$ cat src/rtl/vip_stream_out_if.sv
// -----------------------------------------------------------------------------
// vip_stream_out_if
//
// Framed video stream leaving the VIP output stage. It carries one pixel per
// beat with valid/ready flow control and frame/line markers.
//
// Signals:
//   m_data   pixel (DWIDTH bits), stable while m_valid & !m_ready
//   m_valid  beat present; never depends on m_ready in the same cycle
//   m_ready  sink can take the beat
//   m_sof    first pixel of a frame   (qualified by m_valid)
//   m_eol    last pixel of a line     (qualified by m_valid)
//   m_eof    last pixel of a frame    (qualified by m_valid)
//
// Modports:
//   master  driven by vip_stream_out
//   slave   driven by the downstream consumer
// -----------------------------------------------------------------------------
interface vip_stream_out_if #(
  parameter int DWIDTH = 24
) ();

  logic [DWIDTH-1:0] m_data;
  logic              m_valid;
  logic              m_ready;
  logic              m_sof;
  logic              m_eol;
  logic              m_eof;

  modport master (
    output m_data,
    output m_valid,
    output m_sof,
    output m_eol,
    output m_eof,
    input  m_ready
  );

  modport slave (
    input  m_data,
    input  m_valid,
    input  m_sof,
    input  m_eol,
    input  m_eof,
    output m_ready
  );

endinterface : vip_stream_out_if

$ cat src/rtl/vip_stream_out.sv
// -----------------------------------------------------------------------------
// vip_stream_out
//
// Output stage of the VIP pipeline. It drains the vip_top output FIFO (read
// data valid one cycle after the pop) and emits a framed valid/ready stream
// with start-of-frame, end-of-line and end-of-frame markers. A run covers
// num_frame frames of width x height pixels; num_frame = 0 streams forever.
//
// Optional feature macro: VIP_STREAM_UNDERRUN_EN
//   When defined, the underrun_cnt port exists and counts ACTIVE cycles in
//   which the sink was ready but no pixel was available (saturating at
//   0xFFFF, cleared at the start of every run).
//
// Ports:
//   clock        sole clock, rising edge
//   reset        asynchronous, active-low reset
//   enable       run request (level); ignored once a run is in progress
//   width        pixels per line, latched at start
//   height       lines per frame, latched at start
//   num_frame    frames per run (0 = forever), latched at start
//   fifo_data    FIFO read data, valid the cycle after fifo_rdreq
//   fifo_rdreq   FIFO pop
//   fifo_empty   FIFO empty flag
//   m            output stream (vip_stream_out_if.master)
//   frame_done   one-cycle pulse in the cycle after the m_eof beat is taken
//   busy         high while a run is ACTIVE
//   underrun_cnt stall counter (only with VIP_STREAM_UNDERRUN_EN)
// -----------------------------------------------------------------------------
module vip_stream_out #(
  parameter int DWIDTH = 24,
  parameter int WWIDTH = 11
) (
  input  logic              clock,
  input  logic              reset,
  input  logic              enable,
  input  logic [WWIDTH-1:0] width,
  input  logic [WWIDTH-1:0] height,
  input  logic [WWIDTH-1:0] num_frame,
  input  logic [DWIDTH-1:0] fifo_data,
  output logic              fifo_rdreq,
  input  logic              fifo_empty,
  vip_stream_out_if.master  m,
  output logic              frame_done,
  output logic              busy
`ifdef VIP_STREAM_UNDERRUN_EN
  ,
  output logic [15:0]       underrun_cnt
`endif
);

  localparam logic [WWIDTH-1:0] ONE = WWIDTH'(1);

  typedef enum logic [1:0] {
    ST_IDLE   = 2'd0,
    ST_ACTIVE = 2'd1,
    ST_DONE   = 2'd2
  } state_t;

  state_t state_q, state_d;

  // Geometry captured at start; input changes during a run are ignored.
  logic [WWIDTH-1:0] width_q, height_q, nframe_q;

  // Request side: position of the next pixel to be popped from the FIFO.
  logic [WWIDTH-1:0] rx_q, ry_q, rf_q;
  logic              req_done_q;   // final pixel of the run already popped

  // Output side: position of the pixel currently at the buffer head.
  logic [WWIDTH-1:0] ox_q, oy_q, of_q;

  // Two-entry skid buffer; entry 0 is the head that drives m_data.
  logic              pend_q;       // a pop issued last cycle, data arrives now
  logic [1:0]        cnt_q;
  logic [DWIDTH-1:0] buf_q [2];

  logic              frame_done_q;

  logic              start;
  logic              active;
  logic              out_valid;
  logic              accept;
  logic              o_last_x, o_last_y, o_last_f, o_eof;
  logic              r_last_x, r_last_y, r_last_f;
  logic [2:0]        occupancy;

  // ---------------------------------------------------------------------------
  // Decode
  // ---------------------------------------------------------------------------
  assign start  = (state_q == ST_IDLE) && enable &&
                  (width != '0) && (height != '0);
  assign active = (state_q == ST_ACTIVE);

  assign out_valid = (cnt_q != 2'd0);
  assign accept    = out_valid && m.m_ready;

  assign o_last_x = (ox_q == width_q - ONE);
  assign o_last_y = (oy_q == height_q - ONE);
  assign o_last_f = (nframe_q != '0) && (of_q == nframe_q - ONE);
  assign o_eof    = o_last_x && o_last_y;

  assign r_last_x = (rx_q == width_q - ONE);
  assign r_last_y = (ry_q == height_q - ONE);
  assign r_last_f = (nframe_q != '0) && (rf_q == nframe_q - ONE);

  // Slots that will be committed after this edge: entries held, plus the
  // read in flight, minus the head leaving this cycle. Discounting the
  // departing head is what allows a pop every cycle while the sink is ready;
  // with the sink stalled the total still caps at two, so the buffer never
  // overflows.
  assign occupancy = {1'b0, cnt_q} + {2'b00, pend_q} - {2'b00, accept};

  // ---------------------------------------------------------------------------
  // Stream outputs (all derived from registers, never from m_ready)
  // ---------------------------------------------------------------------------
  assign m.m_valid = out_valid;
  assign m.m_data  = buf_q[0];
  assign m.m_sof   = out_valid && (ox_q == '0) && (oy_q == '0);
  assign m.m_eol   = out_valid && o_last_x;
  assign m.m_eof   = out_valid && o_eof;

  assign frame_done = frame_done_q;

  // ---------------------------------------------------------------------------
  // FSM: state register
  // ---------------------------------------------------------------------------
  // NOTE: clocked state uses non-blocking assignments so every register
  // samples the pre-edge values of the others, independent of block order.
  always_ff @(posedge clock or negedge reset) begin
    if (!reset) begin
      state_q <= ST_IDLE;
    end else begin
      state_q <= state_d;
    end
  end

  // ---------------------------------------------------------------------------
  // FSM: next state and control outputs
  // ---------------------------------------------------------------------------
  // NOTE: every signal written here gets a default first, so no path leaves
  // one unassigned and no latch is inferred.
  always_comb begin
    state_d    = state_q;
    fifo_rdreq = 1'b0;
    busy       = 1'b0;

    unique case (state_q)
      ST_IDLE: begin
        if (start) begin
          state_d = ST_ACTIVE;
        end
      end

      ST_ACTIVE: begin
        busy       = 1'b1;
        fifo_rdreq = !fifo_empty && !req_done_q && (occupancy < 3'd2);
        // Only a finite run ends; num_frame = 0 keeps o_last_f low forever.
        if (accept && o_eof && o_last_f) begin
          state_d = ST_DONE;
        end
      end

      ST_DONE: begin
        if (!enable) begin
          state_d = ST_IDLE;
        end
      end

      default: begin
        state_d = ST_IDLE;
      end
    endcase
  end

  // ---------------------------------------------------------------------------
  // Geometry latch and position counters
  // ---------------------------------------------------------------------------
  always_ff @(posedge clock or negedge reset) begin
    if (!reset) begin
      width_q    <= '0;
      height_q   <= '0;
      nframe_q   <= '0;
      rx_q       <= '0;
      ry_q       <= '0;
      rf_q       <= '0;
      req_done_q <= 1'b0;
      ox_q       <= '0;
      oy_q       <= '0;
      of_q       <= '0;
    end else if (start) begin
      width_q    <= width;
      height_q   <= height;
      nframe_q   <= num_frame;
      rx_q       <= '0;
      ry_q       <= '0;
      rf_q       <= '0;
      req_done_q <= 1'b0;
      ox_q       <= '0;
      oy_q       <= '0;
      of_q       <= '0;
    end else begin
      // fifo_rdreq is only ever high in ACTIVE.
      if (fifo_rdreq) begin
        if (r_last_x) begin
          rx_q <= '0;
          if (r_last_y) begin
            ry_q <= '0;
            rf_q <= rf_q + ONE;
            if (r_last_f) begin
              req_done_q <= 1'b1;
            end
          end else begin
            ry_q <= ry_q + ONE;
          end
        end else begin
          rx_q <= rx_q + ONE;
        end
      end

      // Output position moves only on an accepted beat, which keeps the
      // markers stable while the sink stalls.
      if (accept) begin
        if (o_last_x) begin
          ox_q <= '0;
          if (o_last_y) begin
            oy_q <= '0;
            of_q <= of_q + ONE;
          end else begin
            oy_q <= oy_q + ONE;
          end
        end else begin
          ox_q <= ox_q + ONE;
        end
      end
    end
  end

  // ---------------------------------------------------------------------------
  // Read-latency buffer
  // ---------------------------------------------------------------------------
  // NOTE: the two buffer words are reset because the head drives m_data,
  // which must read 0 out of reset; a deeper store would not be reset.
  always_ff @(posedge clock or negedge reset) begin
    if (!reset) begin
      pend_q   <= 1'b0;
      cnt_q    <= 2'd0;
      buf_q[0] <= '0;
      buf_q[1] <= '0;
    end else begin
      pend_q <= fifo_rdreq;

      unique case ({pend_q, accept})
        2'b10: begin
          if (cnt_q == 2'd0) begin
            buf_q[0] <= fifo_data;
          end else begin
            buf_q[1] <= fifo_data;
          end
          cnt_q <= cnt_q + 2'd1;
        end

        2'b01: begin
          buf_q[0] <= buf_q[1];
          cnt_q    <= cnt_q - 2'd1;
        end

        2'b11: begin
          // Head leaves as new data lands: count stays, contents shift.
          if (cnt_q == 2'd1) begin
            buf_q[0] <= fifo_data;
          end else begin
            buf_q[0] <= buf_q[1];
            buf_q[1] <= fifo_data;
          end
        end

        default: begin
        end
      endcase
    end
  end

  // ---------------------------------------------------------------------------
  // Frame completion pulse
  // ---------------------------------------------------------------------------
  always_ff @(posedge clock or negedge reset) begin
    if (!reset) begin
      frame_done_q <= 1'b0;
    end else begin
      frame_done_q <= accept && o_eof;
    end
  end

`ifdef VIP_STREAM_UNDERRUN_EN
  // ---------------------------------------------------------------------------
  // Underrun counter
  // ---------------------------------------------------------------------------
  // Inside ACTIVE the output counters are never exhausted: the final m_eof
  // beat moves the FSM to DONE on the same edge, so ACTIVE alone qualifies.
  logic [15:0] underrun_q;

  always_ff @(posedge clock or negedge reset) begin
    if (!reset) begin
      underrun_q <= '0;
    end else if (start) begin
      underrun_q <= '0;
    end else if (active && m.m_ready && !out_valid && (underrun_q != 16'hFFFF)) begin
      underrun_q <= underrun_q + 16'd1;
    end
  end

  assign underrun_cnt = underrun_q;
`endif

endmodule : vip_stream_out

$ cat src/flat_wrapper.sv
// flat-port wrapper written by rule: the top's interface ports become plain ports
module vip_stream_out_flat 
#(
  parameter int DWIDTH = 24,
  parameter int WWIDTH = 11
)
  (clock, reset, enable, width, height, num_frame, fifo_data, fifo_rdreq, fifo_empty, frame_done, busy, m_m_data, m_m_valid, m_m_sof, m_m_eol, m_m_eof, m_m_ready);
  vip_stream_out_if #(.DWIDTH(DWIDTH)) m_i ();
  input  logic clock;
  input  logic reset;
  input  logic enable;
  input  logic [WWIDTH-1:0] width;
  input  logic [WWIDTH-1:0] height;
  input  logic [WWIDTH-1:0] num_frame;
  input  logic [DWIDTH-1:0] fifo_data;
  output logic fifo_rdreq;
  input  logic fifo_empty;
  output logic frame_done;
  output logic busy;
  output wire logic [$bits(m_i.m_data)-1:0] m_m_data;
  output wire logic [$bits(m_i.m_valid)-1:0] m_m_valid;
  output wire logic [$bits(m_i.m_sof)-1:0] m_m_sof;
  output wire logic [$bits(m_i.m_eol)-1:0] m_m_eol;
  output wire logic [$bits(m_i.m_eof)-1:0] m_m_eof;
  input wire logic [$bits(m_i.m_ready)-1:0] m_m_ready;
  assign m_m_data = m_i.m_data;
  assign m_m_valid = m_i.m_valid;
  assign m_m_sof = m_i.m_sof;
  assign m_m_eol = m_i.m_eol;
  assign m_m_eof = m_i.m_eof;
  assign m_i.m_ready = m_m_ready;
  vip_stream_out #(.DWIDTH(DWIDTH), .WWIDTH(WWIDTH)) u_core (.clock(clock), .reset(reset), .enable(enable), .width(width), .height(height), .num_frame(num_frame), .fifo_data(fifo_data), .fifo_rdreq(fifo_rdreq), .fifo_empty(fifo_empty), .m(m_i), .frame_done(frame_done), .busy(busy));
endmodule
$ cat config.mk
export PLATFORM = asap7
export DESIGN_NAME = vip_stream_out_flat
export DESIGN_NICKNAME = d
export VERILOG_FILES = /design/src/rtl/vip_stream_out_if.sv /design/src/rtl/vip_stream_out.sv /design/src/flat_wrapper.sv
export SDC_FILE = /design/constraint.sdc
export NUM_CORES = 1
export LEC_CHECK = 0
export BUFFER_PORTS_ARGS = -buffer_cell BUFx3_ASAP7_75t_R
export CORE_MARGIN = 1
export CORE_UTILIZATION = 41
export CORNER = BC
export CTS_CLUSTER_DIAMETER = 30
export DETAILED_ROUTE_END_ITERATION = 8
export GPL_TIMING_DRIVEN = 0
export HOLD_SLACK_MARGIN = 12.0
export PLACE_DENSITY_LB_ADDON = 0.1
export SLEW_MARGIN = 20
export SYNTH_ARGS = -nofsm -noshare
export SYNTH_HDL_FRONTEND = slang
export SYNTH_SLANG_ARGS = --single-unit
$ cat constraint.sdc
# times in ps, capacitances in fF
create_clock -name clock -period 380 [get_ports clock]
set_input_delay 38 -clock clock [delete_from_list [all_inputs] [get_ports clock]]
set_output_delay 38 -clock clock [all_outputs]
set_load 10 [all_outputs]
Word-level counts from Yosys, hierarchy flattened. Index checks and enable logic that the tools add are counted.

Register bits after elaboration: 154. Bits in latches: 0. Bits in writable memories: 0. Bits in read-only memories: 0. Input bits: 62. Output and inout port bits: 31. Logic and storage cells: 131. Memories kept: 0.

$add $sub $neg: 13. $mul: 0. Divide/modulo/power cells: 0. Order comparisons: 1. Equal/unequal tests: 18. Shift-type cells: 0. Multiplexer cells: 40. Bitwise gates (word level): 0. Reductions and logical operators: 43.

Operators with widths (count): 11-bit two-way mux (22); 24-bit two-way mux (4); 24-bit case mux with 3 select lines (1); 11-bit by 1-bit adder with 11-bit output (second input constant) (6); 11-bit equality test (6); 24-bit case mux with 2 select lines (1); 11-bit nonzero test (3); 11-bit by 1-bit subtractor with 11-bit output (second input constant) (3); 11-bit logical NOT (2); 2-bit nonzero test (10); 1-bit logical AND (15); 3-bit AND reduction (4); 2-bit != test (second input constant) (4); 1-bit two-way mux (7); 2-bit by 1-bit equality test with 1-bit output (second input constant) (3); 2-bit equality test (second input constant) (3); 2-bit two-way mux (3); 2-bit case mux with 3 select lines (1); 2-bit AND reduction (3); 2-bit logical NOT (2); 2-bit by 1-bit != test with 1-bit output (second input constant) (2); 2-bit case mux with 2 select lines (1); 4-bit AND reduction (1); 2-bit by 1-bit adder with 3-bit output (1); other kinds (6) (7).

Logic depth before layout (Yosys ltp). Gate-level depths: netlist of the first run.

Depth in word-level cells: 8. Mapped depth: 12. Gate-level depth less buffers: 9.

Worst setup path before layout of the first run. OpenSTA, ideal clock, no wires.

Path kind: reg2reg. Start point: reg u_core.width_q[1]. End point: reg u_core.of_q[9]. Setup time: 15.1 ps. Arrival: 296.8 ps. Required time: 364.9 ps. Setup slack: 68.1 ps. Stages on the path, launching flop included: 13. Buffers on the path: 4. Period minus slack after synthesis: 311.9 ps. Cells stage by stage: DFFASRHQNx1 > BUFx6f > AND4x1 > BUFx6f > AND3x1 > XNOR2x2 > OR5x1 > OR3x1 > BUFx6f > OR5x1 > BUFx3 > OR3x1 > AOI21x1.

Cells in the longest elaborated chain, start to end: 4.

RTL lines: start: declaration (line vip_stream_out.sv:62) `logic [WWIDTH-1:0] width_q, height_q, nframe_q;`; start signal: assignment (line vip_stream_out.sv:190) `width_q <= width;`; 11-bit by 1-bit subtractor with 11-bit output (line vip_stream_out.sv:96) `assign o_last_x = (ox_q == width_q - ONE);`; 11-bit equality test (line vip_stream_out.sv:96); 2-bit nonzero test (no line); 3-bit AND reduction (no line); end signal: assignment (line vip_stream_out.sv:226) `of_q <= of_q + ONE;`; end: declaration (line vip_stream_out.sv:69) `logic [WWIDTH-1:0] ox_q, oy_q, of_q;`.

Every way passes these cells. A chain may end at the register's enable or synchronous reset.

Final worst setup path of the first run.
Start point: reg u_core.width_q[2]. End point: out m_m_eof.

Cells in the longest elaborated chain, start to end: 4.

RTL lines: 11-bit by 1-bit subtractor with 11-bit output (line vip_stream_out.sv:96); 11-bit equality test (line vip_stream_out.sv:96); 1-bit logical AND (line vip_stream_out.sv:99) `assign o_eof = o_last_x && o_last_y;`; 1-bit logical AND (line vip_stream_out.sv:119) `assign m.m_eof = out_valid && o_eof;`; end: declaration (line flat_wrapper.sv:24) `output wire logic [$bits(m_i.m_eof)-1:0] m_m_eof;`.

Every way passes these cells.

==> results.yml, run 1 <==
clock_network:
  path_clk_slew_ps: 17
  cts_sinks: 154
  htree_levels: 4
  clk_latency_ps: 65
  cts_buffers: 17
  cts_tree: "built"
  cts_root_buf: "BUFx4"
  clk_path_buf_depth: 2
floorplanning:
  core_area_sq_um: 342
  die_area_sq_um: 427
  num_io_pins: 93
  die_y_microns: 20.7
  start_util_pct: 41.8
  rows: 68
  dieWidth_microns: 20.7
global_route:
  grt_usage_pct: 9.41
  grt_max_degree: 60
  top_usage_layer: "M2"
  use_m4_pct: 2.02
  use_m2_pct: 22.9
  grt_overflow: 0
  first_global_vias: 10000
  m3_usage_pct: 18.7
  grt_pass1_wl_microns: 5150
finish:
  nNetsFinal: 1529
  areaGrowthSynthToFinish_pct: 26.1
  insertedDiodeCount: 0
  drive_gt1_share_pct: 39.7
setup_path:
  rrSetupSlack_ps: 34
  critPathLaunchType: "register"
  rr_startpoint: "u_core.width_q[2]"
  cp_common_cell: "BUFx6f"
  required_ps: 342
  r2r_end: "u_core.rf_q[3]"
  end_kind: "output pin"
  cpPeakStageDelay_ps: 57
  crit_fanout: 8
  path_cells: "AND4x1 > BUFx6f > AND3x1 > XNOR2x2 > OR5x1 > OR3x1 > BUFx6f > AOI211x1 > BUFx3"
  arrival_ps: 328
  slowest_stage: "DFFASRHQNx1"
  reg2reg_depth: 11
  critPathKind: "reg -> out"
logic_synthesis:
  synth_async_sr_flop_share_pct: 100
  syn_area_sq_um: 143
  syn_inst: 1024
  synth_area_per_cell_sq_um: 0.140
  synth_cell_type_count: 44
  ys.warnings.count: 1
  synth_seq_cells: 154
  synthFlopType: "DFFASRHQNx1"
  synth.yosys.seq_area_share_pct: 40.9
power:
  p_leak_nw: 109
  ir_worst_vdd_mv: 6.32
  power_mw: 2.51
  p_per_area_nw_per_um2: 13900
worst_hold_path:
  min_from: "fifo_empty"
  hold_path_end: "u_core.pend_q"
  hp-class: "in -> reg"
  min_path_cells: 4
place:
  io_buffers: 92
  place_ws_ps: 49.4
  gp_congestion: 0.589
  dp_hpwl_microns: 2360
timing:
  fmax_ghz: 2.73
  slew_headroom_pct: 53.5
  setup_violations: 0
  finalHoldViolCount: 0
  period_minus_slack_ps: 366
  worst_slew_pin_slew_ps: 149
  rsz0062_at_grt: "false"
  post-route-period-util_pct: 96.2
  final.setup_skew_ps: 5.22
  worst_slack_ps: 14.3
  slew_violations: 0
  finalSetupTns_ps: 0
route:
  num_vias: 11100
  wl_per_cell_microns: 2.03
  postRouteAntennaNets: 0
  drc_errors: 0
  avgViaCountPerCell: 6.88
  dr.pass1.iters: 4
  initialDrtViolationCount: 241
  drt-total-wl_microns: 3280
job:
  maxCapViolCount: 0
run_status:
  outcome: "finished clean"
-- Yosys cell counts, types with 3 or more instances --
cell | instances | area share, %
AND2x2 | 37 | 2.3
AND3x1 | 55 | 3.4
AND4x1 | 18 | 1.3
AND5x1 | 10 | 0.82
AO21x1 | 99 | 6.1
AO221x1 | 6 | 0.61
AO32x1 | 8 | 0.65
AOI211x1 | 3 | 0.37
AOI21x1 | 38 | 3.1
BUFx2 | 71 | 3.6
BUFx3 | 9 | 0.55
BUFx6f | 3 | 0.31
DFFASRHQNx1 | 154 | 41
INVx1 | 91 | 2.8
NAND2x1 | 57 | 3.5
NAND3x1 | 11 | 1.2
NOR2x1 | 71 | 4.3
NOR3x1 | 3 | 0.34
OA211x2 | 34 | 2.8
OA21x2 | 14 | 1.0
OAI21x1 | 23 | 1.9
OR2x2 | 19 | 1.2
OR3x1 | 46 | 2.8
OR4x1 | 28 | 2.0
OR5x1 | 13 | 1.1
XNOR2x2 | 48 | 5.4
XOR2x2 | 34 | 3.8
-- per-layer routing --
layer	vias up	wire length (microns)
M2	6276	1350
M4	88	229
M6	0	0
M7	-	0
M1	4226	-
M3	534	1610
M5	0	95
-- power by group --
part | internal, mW | switching [mW]
Combinational | 0.515 | 0.588
Clock | 0.296 | 0.267
Sequential | 0.722 | 0.124
-- what timing repair did --
| action | in CTS | in global routing |
|---|---|---|
| endpoints found under the hold margin | 125 | 0 |
| setup buffers | 0 | 11 |
| resized for setup | 0 | 0 |
| hold buffers | 166 | 0 |
| endpoints found under the setup margin | 0 | 1 |
-- kinds of logic after synthesis --
| kind of cell | after synthesis | synth area share [%] |
|---|---|---|
| flops | 154 | 40.9 |
| compound gates | 232 | 17.3 |
| xor+xnor | 83 | 9.33 |
| buf+inv | 177 | 7.48 |
| simple gates | 376 | 24.9 |
| fa+ha+maj | 1 | 0.0918 |
| other cells | 1 | 0.0306 |
-- worst max-delay path: cells and delay by family, from the launching register on --
family | cells | cell delay (ps)
xor gates and xnor gates | 1 | 25
buffers and inverters | 3 | 55
AOI/OAI and AO/OA | 1 | 13
DFF | 1 | 57
and+or+nand+nor | 4 | 108
-- worst max path at each step --
stage | start | to | slack, ps | cells after the start
after global placement | u_core.width_q[2] | u_core.oy_q[5] | 51 | 10
after detailed placement | u_core.width_q[2] | u_core.oy_q[5] | 49 | 10
after floorplan | u_core.width_q[1] | u_core.of_q[9] | 68 | 12
after global routing | u_core.width_q[1] | m_m_eof | 3 | 10
final | u_core.width_q[2] | m_m_eof | 14 | 9
after CTS | u_core.width_q[2] | m_m_eof | 7 | 9
-- stage by stage --
stage          hold WS (ps)  cell area, sq um  std cells  util (%)
4_1_cts                12.1               179       1605      52.4
3_5_place_dp           39.4               162       1407      47.4
3_3_place_gp           39.0               162       1405      47.2
2_1_floorplan          21.1               150       1177         -
6_report               16.5               180       1616      52.7
5_1_grt                12.4               180       1616      52.7
-- layout make-up --
| cell class | instances | area [sq um] |
|---|---|---|
| Multi-Input combinational cell | 692 | 73.8 |
| Tap cell | 136 | 3.97 |
| Buffer | 85 | 6.63 |
| Timing Repair Buffer | 271 | 21.8 |
| Sequential cell | 154 | 58.4 |
| Clock inverter | 12 | 1.09 |
| Inverter | 92 | 4.05 |
| Fill cell | 1921 | 162 |
| Clock buffer | 20 | 3.79 |
| Tie cell | 154 | 6.74 |
-- registers in the layout, indices dropped and copies added, names as in the netlist, 2 cells and up --
name	cells
u_core.buf_q	24
u_core.m.m_data	24
u_core.height_q	11
u_core.nframe_q	11
u_core.of_q	11
u_core.ox_q	11
u_core.oy_q	11
u_core.rf_q	11
u_core.rx_q	11
u_core.ry_q	11
u_core.width_q	11
u_core.cnt_q	2
u_core.state_q	2
-- cells in the final DEF (no fill, tap or decap), drive strengths merged --
cell       count
AO221          6
OR3           46
INV          104
NAND3         11
MAJ            1
AO32           8
AO33           1
AND3          57
NOR3           3
NAND2         58
AOI22          1
OR5           13
XOR2          34
AOI211         3
OR2           20
XNOR2         49
BUF          376
AOI21         38
AND4          19
NOR2          72
AND5          10
OA211         34
AND2          39
OAI21         23
AOI221         1
OA221          1
OR4           28
AO21          99
OA21          14
OAI22          2
DFFASRHQN    154
TIEHI        154
AO222          1
No activity file was read; power rests on OpenSTA's default activity.
==> inputs of run 2 (changes only) <==
==> constraint.sdc (replaced) <==
# times in ps, capacitances in fF
create_clock -name clock -period 420 [get_ports clock]
set_input_delay 42 -clock clock [delete_from_list [all_inputs] [get_ports clock]]
set_output_delay 42 -clock clock [all_outputs]
set_load 10 [all_outputs]
==> run 2 against run 1 <==
Wire length about the same. Sequential cell count unchanged. First-iteration DRC count down 13%. Sequential share of layout area up 0.36 points. Sequential power down 9.6%. Cell count down 1.5%. Critical path depth unchanged. Final area down 1.1%. Clock power down 9.4%. Clock skew up 0.063 ps. Worst setup slack better by 28 ps. Register-to-register slack better by 47 ps. Critical path type unchanged. Critical endpoint unchanged. Largest power group unchanged. Highest routed layer unchanged.
==> results.yml, run 2 (synthesis results as in run 1) <==
route:
  postRouteAntennaNets: 0
  dr.pass1.iters: 4
  avgViaCountPerCell: 6.94
  drt-total-wl_microns: 3290
  initialDrtViolationCount: 209
  drc_errors: 0
  num_vias: 11000
  wl_per_cell_microns: 2.06
timing:
  setup_violations: 0
  finalHoldViolCount: 0
  finalSetupTns_ps: 0
  final.setup_skew_ps: 5.28
  slew_headroom_pct: 53.1
  holdWs_ps: 14.7
  rsz0062_at_grt: "false"
  post-route-period-util_pct: 89.9
  fmax_ghz: 2.65
  slew_violations: 0
  worst_slew_pin_slew_ps: 150
  period_minus_slack_ps: 378
clock_network:
  hold_buffers: 144
  cts_buffers: 17
  cts_tree: "built"
  path_clk_slew_ps: 17
  htree_levels: 4
  clk_path_buf_depth: 2
  clk_latency_ps: 66
  cts_root_buf: "BUFx4"
  cts_sinks: 154
  cts-resized-gates: 0
  post-cts-setup-buffers: 0
setup_path:
  path_cells: "AND4x1 > BUFx6f > AND3x1 > XNOR2x2 > OR5x1 > OR3x1 > BUFx6f > AOI211x1 > BUFx3"
  slowest_stage: "DFFASRHQNx1"
  reg2reg_depth: 10
  required_ps: 378
  arrival_ps: 336
  crit_family: "simple AND/OR/NAND/NOR gates"
  critPathKind: "reg -> out"
  crit_fanout: 8
  end_kind: "output pin"
  critPathBufInv: 3
  cp_common_cell: "BUFx6f"
  rrSetupSlack_ps: 81
  cpPeakStageDelay_ps: 61
  critPathLaunchType: "register"
  rr_startpoint: "u_core.width_q[2]"
  r2r_end: "u_core.oy_q[5]"
finish:
  layout.area.seq_sq_um: 58.4
  final_cell_mix: "BUFx2, DFFASRHQNx1, TIEHIx1"
  drive_gt1_share_pct: 38.7
  nNetsFinal: 1505
  fillers: 1904
  insertedDiodeCount: 0
  multiInputGateArea_sq_um: 73.8
  layout_commonest_cell: "BUFx2"
  areaGrowthSynthToFinish_pct: 24.8
global_route:
  first_global_vias: 9993
  grt_usage_pct: 9.40
  grt_pass1_wl_microns: 5150
  grt_overflow: 0
  grt_max_degree: 60
floorplanning:
  dieWidth_microns: 20.7
  die_area_sq_um: 427
  rows: 68
  die_y_microns: 20.7
  num_io_pins: 93
  core_area_sq_um: 342
  start_util_pct: 41.8
power:
  p_leak_nw: 107
  p_per_area_nw_per_um2: 12700
  ir_worst_vdd_mv: 5.46
worst_hold_path:
  min_path_cells: 4
  min_from: "m_m_ready"
  hp-class: "in -> reg"
  hold_path_end: "u_core.cnt_q[1]"
place:
  io_buffers: 92
  dp_hpwl_microns: 2360
  gp_congestion: 0.589
run_status:
  outcome: "finished clean"
job:
  maxCapViolCount: 0
## run 2: routing by layer
| metal | up-vias | global-route usage, % | share of wire (%) | wire length [microns] |
|---|---|---|---|---|
| M7 | - | 0 | 0 | 0 |
| M3 | 533 | 18.6 | 49 | 1610 |
| M5 | 0 | 2.41 | 2.7 | 90 |
| M4 | 86 | 2.02 | 6.6 | 218 |
| M2 | 6245 | 22.9 | 42 | 1360 |
| M6 | 0 | 0 | 0 | 0 |
| M1 | 4178 | - | - | - |
## run 2: through the flow
step / area [sq um] / cells / total power [mW] / util (%) / setup slack [ps]
floorplan: 150 / 1177 / 1.52 / - / 108
global placement: 162 / 1405 / 1.69 / 47.2 / 90.8
detailed placement: 162 / 1407 / 1.70 / 47.4 / 89.4
CTS: 178 / 1583 / 2.27 / 51.9 / 42.6
global route: 178 / 1592 / 2.33 / 52.1 / 32.1
finish: 178 / 1592 / 2.26 / 52.1 / 42.4
## run 2: tightest hold or removal path, stage by stage
cell and delay (ps):
BUFx3 14, AO21x1 16, AOI21x1 7, AND2x2 14
## run 2: how the worst max path moves through the flow
stage	to	start	cells past startpoint
2_1_floorplan	u_core.of_q[9]	u_core.width_q[1]	12
3_3_place_gp	u_core.oy_q[5]	u_core.width_q[2]	10
3_5_place_dp	u_core.oy_q[5]	u_core.width_q[2]	10
4_1_cts	m_m_eof	u_core.width_q[2]	9
5_1_grt	m_m_eof	u_core.width_q[2]	9
6_report	m_m_eof	u_core.width_q[2]	9
## run 2: power by group
part           switching, mW  internal [mW]
combinational          0.530          0.454
sequential             0.113          0.653
clock                  0.242          0.268
## run 2: area by class of cell
cell class | count | share of cell area, %
Tap cell | 136 | 2.22
Sequential cell | 154 | 32.7
Tie cell | 154 | 3.78
Clock buffer | 20 | 2.13
Clock inverter | 12 | 0.613
Inverter | 92 | 2.27
Multi-Input combinational cell | 692 | 41.4
Buffer | 85 | 3.72
Timing Repair Buffer | 247 | 11.1
